`src/rtl/uart_program_loader.sv`:
```
// uart_program_loader: receives 8N1 bytes on rx and writes them into CPU
// memory, first INST_BYTES instruction bytes from address 0, then PIXEL_BYTES
// pixel bytes from PIXEL_BASE, then releases the CPU.
// Ports:
//   clk            in   system clock, rising edge
//   reset          in   synchronous active-low reset
//   rx             in   UART serial input (idle high, asynchronous)
//   programAddress out  memory write address
//   programByte    out  memory write data
//   programWrEn    out  one-cycle write strobe
//   startProgram   out  high once loading is complete
//   cpuHold        out  high while loading
//   frameError     out  sticky, set on a stop bit sampled low
module uart_program_loader #(
  parameter int unsigned CLKS_PER_BIT = 868,
  parameter int unsigned INST_BYTES   = 202,
  parameter int unsigned PIXEL_BASE   = 256,
  parameter int unsigned PIXEL_BYTES  = 200005
) (
  input  logic        clk,
  input  logic        reset,
  input  logic        rx,
  output logic [31:0] programAddress,
  output logic [7:0]  programByte,
  output logic        programWrEn,
  output logic        startProgram,
  output logic        cpuHold,
  output logic        frameError
);

  localparam int unsigned CNT_W = (CLKS_PER_BIT > 1) ? $clog2(CLKS_PER_BIT) : 1;
  localparam logic [CNT_W-1:0] CNT_HALF = CNT_W'(CLKS_PER_BIT / 2 - 1);
  localparam logic [CNT_W-1:0] CNT_LAST = CNT_W'(CLKS_PER_BIT - 1);
  localparam logic [31:0] INST_N   = 32'(INST_BYTES);
  localparam logic [31:0] PIX_N    = 32'(PIXEL_BYTES);
  localparam logic [31:0] PIX_BASE = 32'(PIXEL_BASE);

  typedef enum logic [1:0] {RX_IDLE, RX_START, RX_DATA, RX_STOP} rx_state_t;
  typedef enum logic [1:0] {LD_INST, LD_PIX, LD_RUN} ld_state_t;

  // With no instruction bytes the loader begins directly in the pixel region.
  localparam ld_state_t   LD_INIT   = (INST_BYTES == 0) ? LD_PIX : LD_INST;
  localparam logic [31:0] ADDR_INIT = (INST_BYTES == 0) ? PIX_BASE : 32'd0;

  logic             r_rx_meta;
  logic             r_rxs;
  rx_state_t        r_rx_state;
  rx_state_t        w_rx_state_nxt;
  logic [CNT_W-1:0] r_clk_cnt;
  logic [2:0]       r_bit_idx;
  logic [7:0]       r_shift;
  logic             r_byte_valid;
  logic [7:0]       r_byte;
  logic             r_frame_err;
  logic             w_cnt_clr;
  logic             w_shift_en;
  logic             w_byte_done;
  logic             w_stop_bad;

  ld_state_t        r_ld_state;
  ld_state_t        w_ld_state_nxt;
  logic             w_accept;
  logic [31:0]      r_addr;
  logic [31:0]      r_count;
  logic [31:0]      r_prog_addr;
  logic [7:0]       r_prog_byte;
  logic             r_wr_en;
  logic             r_start;
  logic             r_hold;

  // Two-flop synchroniser for the asynchronous rx line.
  always_ff @(posedge clk) begin
    if (!reset) begin
      r_rx_meta <= 1'b1;
      r_rxs     <= 1'b1;
    end else begin
      r_rx_meta <= rx;
      r_rxs     <= r_rx_meta;
    end
  end

  // RX state register.
  always_ff @(posedge clk) begin
    if (!reset) r_rx_state <= RX_IDLE;
    else        r_rx_state <= w_rx_state_nxt;
  end

  // RX next state and sampling strobes.
  always_comb begin
    w_rx_state_nxt = r_rx_state;
    w_cnt_clr      = 1'b0;
    w_shift_en     = 1'b0;
    w_byte_done    = 1'b0;
    w_stop_bad     = 1'b0;
    case (r_rx_state)
      RX_IDLE: begin
        w_cnt_clr = 1'b1;
        if (!r_rxs) w_rx_state_nxt = RX_START;
      end
      RX_START: begin
        // Re-check mid start bit so short low pulses are rejected.
        if (r_clk_cnt == CNT_HALF) begin
          w_cnt_clr      = 1'b1;
          w_rx_state_nxt = r_rxs ? RX_IDLE : RX_DATA;
        end
      end
      RX_DATA: begin
        if (r_clk_cnt == CNT_LAST) begin
          w_cnt_clr  = 1'b1;
          w_shift_en = 1'b1;
          if (r_bit_idx == 3'd7) w_rx_state_nxt = RX_STOP;
        end
      end
      RX_STOP: begin
        if (r_clk_cnt == CNT_LAST) begin
          w_cnt_clr      = 1'b1;
          w_rx_state_nxt = RX_IDLE;
          if (r_rxs) w_byte_done = 1'b1;
          else       w_stop_bad  = 1'b1;
        end
      end
      default: w_rx_state_nxt = RX_IDLE;
    endcase
  end

  // RX datapath: bit timer, shift register, byte strobe, framing error.
  always_ff @(posedge clk) begin
    if (!reset) begin
      r_clk_cnt    <= '0;
      r_bit_idx    <= 3'd0;
      r_shift      <= 8'd0;
      r_byte_valid <= 1'b0;
      r_byte       <= 8'd0;
      r_frame_err  <= 1'b0;
    end else begin
      r_clk_cnt    <= w_cnt_clr ? '0 : CNT_W'(r_clk_cnt + 1'b1);
      r_byte_valid <= w_byte_done;
      if (r_rx_state != RX_DATA) r_bit_idx <= 3'd0;
      else if (w_shift_en)       r_bit_idx <= r_bit_idx + 3'd1;
      if (w_shift_en)  r_shift <= {r_rxs, r_shift[7:1]};
      if (w_byte_done) r_byte  <= r_shift;
      if (w_stop_bad)  r_frame_err <= 1'b1;
    end
  end

  // Loader state register.
  always_ff @(posedge clk) begin
    if (!reset) r_ld_state <= LD_INIT;
    else        r_ld_state <= w_ld_state_nxt;
  end

  // Loader next state; the region switch happens on its last write.
  always_comb begin
    w_ld_state_nxt = r_ld_state;
    w_accept       = 1'b0;
    case (r_ld_state)
      LD_INST: begin
        if (r_byte_valid) begin
          w_accept = 1'b1;
          if (32'(r_count + 32'd1) == INST_N)
            w_ld_state_nxt = (PIX_N == 32'd0) ? LD_RUN : LD_PIX;
        end
      end
      LD_PIX: begin
        if (r_byte_valid) begin
          w_accept = 1'b1;
          if (32'(r_count + 32'd1) == PIX_N) w_ld_state_nxt = LD_RUN;
        end
      end
      default: w_ld_state_nxt = LD_RUN;
    endcase
  end

  // Loader datapath and registered outputs.
  always_ff @(posedge clk) begin
    if (!reset) begin
      r_addr      <= ADDR_INIT;
      r_count     <= 32'd0;
      r_prog_addr <= 32'd0;
      r_prog_byte <= 8'd0;
      r_wr_en     <= 1'b0;
      r_start     <= 1'b0;
      r_hold      <= 1'b1;
    end else begin
      r_wr_en <= w_accept;
      if (w_accept) begin
        r_prog_addr <= r_addr;
        r_prog_byte <= r_byte;
        if (w_ld_state_nxt != r_ld_state) begin
          r_addr  <= PIX_BASE;
          r_count <= 32'd0;
        end else begin
          r_addr  <= r_addr + 32'd1;
          r_count <= r_count + 32'd1;
        end
      end
      // Follows the state one cycle late, i.e. the cycle after the last write.
      r_start <= (r_ld_state == LD_RUN);
      r_hold  <= (r_ld_state != LD_RUN);
    end
  end

  assign programAddress = r_prog_addr;
  assign programByte    = r_prog_byte;
  assign programWrEn    = r_wr_en;
  assign startProgram   = r_start;
  assign cpuHold        = r_hold;
  assign frameError     = r_frame_err;

endmodule

```
`config.mk`:
```
export PLATFORM = ihp-sg13g2
export DESIGN_NAME = uart_program_loader
export DESIGN_NICKNAME = d
export VERILOG_FILES = /design/src/rtl/uart_program_loader.sv
export SDC_FILE = /design/constraint.sdc
export NUM_CORES = 1
export LEC_CHECK = 0
export ABC_AREA = 1
export BUFFER_PORTS_ARGS = -buffer_cell sg13g2_buf_2
export CAP_MARGIN = 20
export CORE_ASPECT_RATIO = 1.25
export CORE_UTILIZATION = 50
export CTS_CLUSTER_SIZE = 6
export DETAILED_ROUTE_END_ITERATION = 10
export PLACE_DENSITY = 0.73
export SLEW_MARGIN = 20
export SYNTH_ARGS = -nofsm -noshare
export SYNTH_HDL_FRONTEND = slang
export SYNTH_SLANG_ARGS = --single-unit
```
`constraint.sdc`:
```
create_clock -name clk -period 4.45 [get_ports clk]
set_input_delay 0.6675 -clock clk [delete_from_list [all_inputs] [get_ports clk]]
set_output_delay 0.6675 -clock clk [all_outputs]
set_load 0.02 [all_outputs]
```
==> results.md, run 1 <==
* Die area at 37600 µm²
* DR DRC count at 0
* Routed Metal4 length at 474 µm
* Cell Pwr Density at 214 nW/µm²
* # Post-CTS Setup Buffers at 0
* Mapped Area at 12600 µm²
* Cell Area, Placed at 14000 µm²
* Die span in y at 213 µm
* Worst EP arrival at 4170 ps
* DRT iter0 DRCs at 203
* Die X at 177 µm
* Routed WL at 19700 µm
* Synth Register Bits at 144
* Startpoint Class: flip-flop
* Largest net degree at the start of global routing at 17
* Avg Inst Size Synth at 16.6 µm²
* Leading post-synthesis cells by cell area: dfrbpq_1, a21oi_1, xnor2_1
* Max stage delay on crit path at 250 ps
* Post-synth top area share at 55.9%
* Synth unique cells at 29
* Initial antenna violation count at 0
* Nets at 1014
* H-tree Lvls at 5
* IO buf count at 46
* First drt pass iteration count at 4
* Clock transition at path regs at 30 ps
* Clk_skew at 5.20 ps
* First-pass GRT wire length at 32800 µm
* Fin util at 63.2%
* Num tapcells at 0
* Final Max Tran Viols at 0
* Cts hold-fix bufs at 0
* Max-cap viol count at 0
* Rows at 46
* I/O pins at 47
* Status: complete, but fails checks
* VDD IR max at 3.01 mV
* Starting Density at 51.2%
* ANT cells at 0
* Core ar. at 24600 µm²
* Yosys Warn Count at 1
* Failing checks: fanout limit
* Worst path cell trace: nand2_2 -> nor3_2 -> nand4_1 -> nor3_2 -> nand4_1 -> nor3_2 -> nand4_1 -> nor3_2 -> nand4_1 -> nor3_2 -> nand4_1 -> nor3_2 -> nand3_1 -> xor2_1 -> nand3_1 -> nand2_2 -> nand2_2 -> buf_1 -> buf_1 -> buf_1 -> nand4_1 -> a21oi_1
* Vias in the first global route at 5504
* Gate Count Post-Synth at 759
* Hold depth at 1
* Most frequent cells in the layout: dfrbpq_1, tiehi, inv_1
* Root buffer cell: buf_8
* Part of the Yosys area used for sequential elements at 55.9%
* Worst path slowest cell: nand4_1
* Setup tns final at 0 ps
* Post-CTS sizing at 0
* Metal3 wire length at 7960 µm
* Hold WC Path Type: reg -> reg
* Antenna-violating nets left at 0
* Metal2 wire length at 11300 µm
* Clk buf depth at 3
* Required @ worst endpoint at 4680 ps
* Gr ovfl total at 0
* Fin area at 15600 µm²
* Vias per cell at 5.24
* Synthesis-to-finish area growth at 23.5%
* Fmax at 0.254 GHz
* Worst-Margin Slew at 387 ps
* CP Class: reg -> reg
* Fin crit share at 88.4%
* Crit end category: flip-flop
* Final hold violation count at 0
* Relative slew slack at 84.6%
* Post-DP HPWL at 14400 µm
* Average routed wire per standard cell at 19.3 µm
* Largest area contributor in the netlist: dfrbpq_1
* Max-fanout violation count at 1
* TritonCTS clock tree: done
* Reg2reg path depth at 22
* Leakage at 647 nW
* Top_reg_cell synth: dfrbpq_1
* Final setup vio count at 0
* Overall power at 3.33 mW
* Min Tclk post-route at 3930 ps
* Num CTS Buffers at 49
* Clock Latency Late Sink at 360 ps
* Worst-path maximum fanout at 8
* Routed vias at 5371
* GRT Util Overall at 7.35%
* RD Place Congestion at 0.481
* CTS sink cnt at 144
* Fraction of layout cells with a size suffix above 1 at 11.9%
* RSZ-0062 raised after global routing: false
[layout make-up]
cell class,count,area [µm²]
clock buffer,49,1500
clock inverter,16,87.1
timing repair buffer,99,804
multi-input combinational,478,4540
inverter,95,535
fill,1272,9050
sequential,144,7050
tie,144,1050
[power by group]
group          total [mW]  internal (mW)  switching (mW)
registers            1.76           1.76         0.00197
logic              0.0428        0.00797          0.0348
clock network        1.53           1.07           0.455
[sequential cells by signal, summed over array words and instances (netlist names)]
signal / cells
cpuHold: 1
frameError: 1
programAddress: 32
programByte: 8
programWrEn: 1
r_addr: 32
r_bit_idx: 3
r_byte: 8
r_byte_valid: 1
r_clk_cnt: 10
r_count: 32
r_ld_state: 2
r_rx_meta: 1
r_rx_state: 2
r_rxs: 1
r_shift: 8
startProgram: 1
[through the flow]
| step | cells | setup WS [ps] | hold slack (ps) |
|---|---|---|---|
| 2_1_floorplan | 902 | 1190 | 253 |
| 3_3_place_gp | 960 | 744 | 254 |
| 3_5_place_dp | 960 | 538 | 259 |
| 4_1_cts | 1025 | 525 | 266 |
| 5_1_grt | 1025 | 65.0 | 282 |
| 6_report | 1025 | 516 | 265 |
[critical path: cells and delay by family, from the launching register on]
| family | cells | cell delay [ps] |
|---|---|---|
| buffers and inverters | 3 | 530 |
| xor gates and xnor gates | 1 | 150 |
| AOI/OAI and AO/OA | 1 | 90 |
| DFF | 1 | 220 |
| and+or+nand+nor | 17 | 2800 |
[synthesized netlist by cell type, types with 2 or more instances]
library cell,n
or2_1,2
nand2_2,10
nand2_1,70
nor2_2,7
xor2_1,7
nand3_1,13
nor3_2,6
inv_1,93
nor3_1,18
o21ai_1,64
a21oi_1,102
buf_8,10
dfrbpq_1,144
and2_1,3
buf_1,26
buf_2,4
nor2_1,68
nor2b_1,9
nand2b_1,6
nand4_1,40
nor4_1,5
xnor2_1,45
[final timing paths]
path	from	to	slack (ps)
max	r_count[1]	r_count[27]	520
max reg2reg	r_count[1]	r_count[27]	520
min	r_rx_meta	r_rxs	260
min reg2reg	r_rx_meta	r_rxs	260
[kinds of logic (layout without fill, tap and decap cells)]
kind of cell	Yosys count	count (layout)	synth area share, %
AO/OA/AOI/OAI	166	166	11.9
AND/OR/NAND/NOR	260	260	18.1
XOR/XNOR	52	52	5.99
flip-flops	144	144	55.9
other	1	144	0.0576
buffers and inverters	136	259	8.01
[per-layer routing]
metal	vias to the layer above	global-route usage, %	share of wire (%)
Metal1	2991	-	-
Metal2	2291	19.4	57
Metal3	87	10.9	40
Metal4	2	0.0476	2.4
Metal5	-	0	0
(Power assumes the default switching activity.)
==> run 2, diff against run 1 <==
--- a/config.mk
+++ b/config.mk
@@ -12,7 +12,7 @@
 export CORE_UTILIZATION = 50
 export CTS_CLUSTER_SIZE = 6
 export DETAILED_ROUTE_END_ITERATION = 10
-export PLACE_DENSITY = 0.73
+export PLACE_DENSITY = 0.7
 export SLEW_MARGIN = 20
 export SYNTH_ARGS = -nofsm -noshare
 export SYNTH_HDL_FRONTEND = slang
==> results.md, run 2 (synthesis results as in run 1) <==
* Clock transition at path regs at 30 ps
* Initial antenna violation count at 0
* Die span in y at 213 µm
* Antenna-violating nets left at 0
* I/O pins at 47
* Max-cap viol count at 0
* First drt pass iteration count at 4
* Fraction of layout cells with a size suffix above 1 at 11.8%
* Clk buf depth at 3
* Post-CTS sizing at 0
* Post-DP HPWL at 14300 µm
* Max-fanout violation count at 1
* Final hold violation count at 0
* Root buffer cell: buf_8
* Bufs and invs on worst path at 2
* Die area at 37600 µm²
* Num tapcells at 0
* Leakage at 646 nW
* Crit end category: flip-flop
* Clk_skew at 5.88 ps
* H-tree Lvls at 5
* Rows at 46
* Cell Pwr Density at 214 nW/µm²
* Largest net degree at the start of global routing at 17
* TritonCTS clock tree: done
* Clock Latency Late Sink at 360 ps
* Most frequent cells in the layout: dfrbpq_1, tiehi, inv_1
* Required @ worst endpoint at 4690 ps
* Die X at 177 µm
* # Post-CTS Setup Buffers at 0
* Routed WL at 19200 µm
* Worst path slowest cell: nand4_1
* Top Family by Delay on Critical Path: simple AND/OR/NAND/NOR gates
* DRT iter0 DRCs at 234
* Min Tclk post-route at 3890 ps
* CTS sink cnt at 144
* Gr ovfl total at 0
* Synthesis-to-finish area growth at 23.5%
* GRT Util Overall at 7.28%
* Status: complete, but fails checks
* Max stage delay on crit path at 250 ps
* IO buf count at 46
* ANT cells at 0
* Average routed wire per standard cell at 18.7 µm
* Startpoint Class: flip-flop
* Worst-path maximum fanout at 8
* CP Class: reg -> reg
* Worst EP arrival at 4130 ps
* Cts hold-fix bufs at 0
* Relative slew slack at 79.1%
* DR DRC count at 0
* Metal2 wire length at 11200 µm
* Core ar. at 24600 µm²
* Overall power at 3.33 mW
* Routed Metal4 length at 358 µm
* Metal3 wire length at 7660 µm
* Setup tns final at 0 ps
* Worst path cell trace: nand2_2 -> nor3_2 -> nand4_1 -> nor3_2 -> nand4_1 -> nor3_2 -> nand4_1 -> nor3_2 -> nand4_1 -> nor3_2 -> nand4_1 -> nor3_2 -> nand3_1 -> nand2_1 -> nor2b_2 -> nand3_1 -> nand2_1 -> nand2_2 -> nand2_2 -> buf_1 -> buf_1 -> nor2_1
* RSZ-0062 raised after global routing: false
* Vias per cell at 5.21
* Fmax at 0.257 GHz
* VDD IR max at 3.91 mV
* Hold WC Path Type: reg -> reg
* RD Place Congestion at 0.470
* CP most frequent cell: nor3_2
* Starting Density at 51.2%
* Fin crit share at 87.4%
* Worst-Margin Slew at 525 ps
* Nets at 1015
* Routed vias at 5344
* Final setup vio count at 0
* First-pass GRT wire length at 32500 µm
* Final Max Tran Viols at 0
* Vias in the first global route at 5541
* Filler Cell Count at 1261
* Num CTS Buffers at 49
* Failing checks: fanout limit
## run 2: cell types whose count changed in the layout (fill, tap and decap cells not counted)
cell   previous run  this run
buf_1            52        54
buf_2            47        46
## run 2: report_power, final
part	internal, mW	switching, mW
combinational	0.00790	0.0342
sequential	1.76	0.00177
clock	1.07	0.459
total	2.84	0.495
## run 2: metrics by stage
step	hold slack (ps)	utilization [%]	instances	area, µm²	setup slack [ps]
after CTS	262	63.2	1026	15600	558
after floorplan	253	-	902	13600	1190
after global routing	275	63.2	1026	15600	32.6
after detailed placement	257	56.8	961	14000	579
final	265	63.2	1026	15600	560
after global placement	254	56.8	961	14000	708
## run 2: final cells by class
class	instances	area (µm²)	share of cell area, %
clock buffers	49	1500	9.66
clock inverters	16	87.1	0.559
inverters	95	535	3.44
multi-input cells	478	4540	29.1
flip-flops and latches	144	7050	45.3
tie cells	144	1050	6.71
repair buffers	100	809	5.20
## run 2: routing by layer
layer	global-route usage [%]	up-vias
Metal1	-	2999
Metal4	0	2
Metal5	0	-
Metal2	19.4	2292
Metal3	10.6	51
## run 2: worst paths after layout
check / start / to / slack [ps] / cells past startpoint
min: r_rx_meta / r_rxs / 270 / 1
min reg2reg: r_rx_meta / r_rxs / 270 / 1
max: r_count[1] / r_addr[14] / 560 / 22
max reg2reg: r_count[1] / r_addr[14] / 560 / 22
==> run 3, diff against run 2 <==
--- a/config.mk
+++ b/config.mk
@@ -6,13 +6,16 @@
 export NUM_CORES = 1
 export LEC_CHECK = 0
 export ABC_AREA = 1
-export BUFFER_PORTS_ARGS = -buffer_cell sg13g2_buf_2
+export ABC_CLOCK_PERIOD_IN_PS = 4450
+export BUFFER_PORTS_ARGS = -buffer_cell sg13g2_buf_4
 export CAP_MARGIN = 20
+export CELL_PAD_IN_SITES_DETAIL_PLACEMENT = 1
+export CELL_PAD_IN_SITES_GLOBAL_PLACEMENT = 1
 export CORE_ASPECT_RATIO = 1.25
-export CORE_UTILIZATION = 50
+export CORE_UTILIZATION = 48
 export CTS_CLUSTER_SIZE = 6
 export DETAILED_ROUTE_END_ITERATION = 10
-export PLACE_DENSITY = 0.7
+export PLACE_DENSITY_LB_ADDON = 0.1
 export SLEW_MARGIN = 20
 export SYNTH_ARGS = -nofsm -noshare
 export SYNTH_HDL_FRONTEND = slang
==> results.md, run 3 (synthesis results as in run 1) <==
* Filler Cell Count at 1705
* Hold slack at 263 ps
* Cell Area, Placed at 14200 µm²
* Crit end category: flip-flop
* Num tapcells at 0
* Max-fanout violation count at 1
* Max stage delay on crit path at 200 ps
* Fraction of layout cells with a size suffix above 1 at 11.8%
* First-pass GRT wire length at 37200 µm
* Die area at 38900 µm²
* GRT Util Overall at 8.06%
* RD Place Congestion at 0.476
* Failing checks: fanout limit
* Setup tns final at 0 ps
* Worst-path maximum fanout at 5
* Rows at 47
* Antenna-violating nets left at 0
* Worst path slowest cell: dfrbpq_1
* Post-DP HPWL at 17400 µm
* Fin cells at 1027
* Post-CTS sizing at 0
* Nets at 1016
* DP Cell Count at 959
* Most frequent cells in the layout: dfrbpq_1, tiehi, inv_1
* Average routed wire per standard cell at 22.3 µm
* Max-cap viol count at 0
* R2R Path End: r_addr[31]
* Root buffer cell: buf_8
* Final hold violation count at 0
* CP most frequent cell: nand2_1
* Largest net degree at the start of global routing at 17
* Hold WC Path Type: reg -> reg
* Num CTS Buffers at 49
* TritonCTS clock tree: done
* Cell Pwr Density at 211 nW/µm²
* Fin crit share at 88.7%
* Clk_skew at 8.36 ps
* Gr ovfl total at 0
* Required @ worst endpoint at 4690 ps
* Final Max Tran Viols at 0
* DRT iter0 DRCs at 227
* Flop2flop setup slack at 500 ps
* CTS sink cnt at 144
* Min Tclk post-route at 3950 ps
* Fin area at 15800 µm²
* Reg2reg path depth at 36
* Final setup vio count at 0
* Hold Path Sink: r_rxs
* Fmax at 0.253 GHz
* Synthesis-to-finish area growth at 25.5%
* Vias per cell at 5.36
* RSZ-0062 raised after global routing: false
* Worst R2R Start: r_ld_state[1]
* Status: complete, but fails checks
* Die X at 180 µm
* Worst EP arrival at 4190 ps
* ANT cells at 0
* Core ar. at 25700 µm²
* First drt pass iteration count at 4
* IO buf count at 46
* Relative slew slack at 84.2%
* Worst-Margin Slew at 396 ps
* Routed WL at 22900 µm
* Routed vias at 5505
* Hold Startpoint: r_rx_meta
* Vias in the first global route at 5806
* Initial antenna violation count at 0
* DR DRC count at 0
* Hold depth at 1
* I/O pins at 47
* CP Class: reg -> reg
* VDD IR max at 3.47 mV
* H-tree Lvls at 5
* Clk buf depth at 3
* Starting Density at 49.1%
* Die span in y at 216 µm
* Overall power at 3.34 mW
* Startpoint Class: flip-flop
* Leakage at 598 nW
* Clock Latency Late Sink at 370 ps
* Clock transition at path regs at 30 ps
==> run 3: cell types whose count changed in the layout (fill, tap and decap cells not counted) <==
cell and delta:
buf_1 +1, buf_4 +46, buf_2 -46
==> run 3: stage by stage <==
stage / util [%] / setup WS, ps
finish: 61.7 / 503
global route: 61.7 / 13.8
CTS: 61.6 / 378
detailed placement: 55.4 / 482
global placement: 55.4 / 695
floorplan: - / 1190
==> run 3: layout make-up <==
type,instances,area (µm²),share of cell area (%)
sequential,144,7050,44.6
clock buffer,49,1500,9.50
inverter,95,535,3.38
multi-input combinational,478,4540,28.7
tie,144,1050,6.60
clock inverter,16,87.1,0.550
timing repair buffer,101,1070,6.74
==> run 3: routing by layer <==
metal   vias to the layer above  wire length [µm]  global-route usage (%)
Metal5                        -                13                       0
Metal4                        5               247                  0.0776
Metal3                       58              8310                    10.7
Metal2                     2446             14400                    22.4
Metal1                     2996                 -                       -
==> run 3: worst max path at each step <==
stage	start	endpoint	slack [ps]	cells past startpoint
after floorplan	r_ld_state[1]	r_addr[31]	1190	37
after global placement	r_byte_valid	r_addr[31]	690	35
after detailed placement	r_ld_state[1]	r_addr[31]	480	36
after CTS	r_ld_state[1]	r_addr[31]	380	36
after global routing	r_ld_state[1]	r_addr[31]	10	36
final	r_ld_state[1]	r_addr[31]	500	36
==> run 3: what timing repair did <==
action / in CTS / in global routing
endpoints found under the setup margin: 0 / 2
hold endpoints to repair: 0 / 0
setup buffers: 0 / 3
hold buffers: 0 / 0
==> run 3: critical path, delay by kind of cell, from the launching register on <==
kind          cells  cell delay (ps)
flops             1              200
buf+inv           2               90
xor+xnor          1              110
simple gates     33             3430
==> run 3: power by group <==
group | internal [mW] | total, mW | switching, mW
combinational | 0.00817 | 0.0444 | 0.0361
sequential | 1.76 | 1.76 | 0.00195
clock | 1.08 | 1.54 | 0.465
total | 2.84 | 3.34 | 0.503
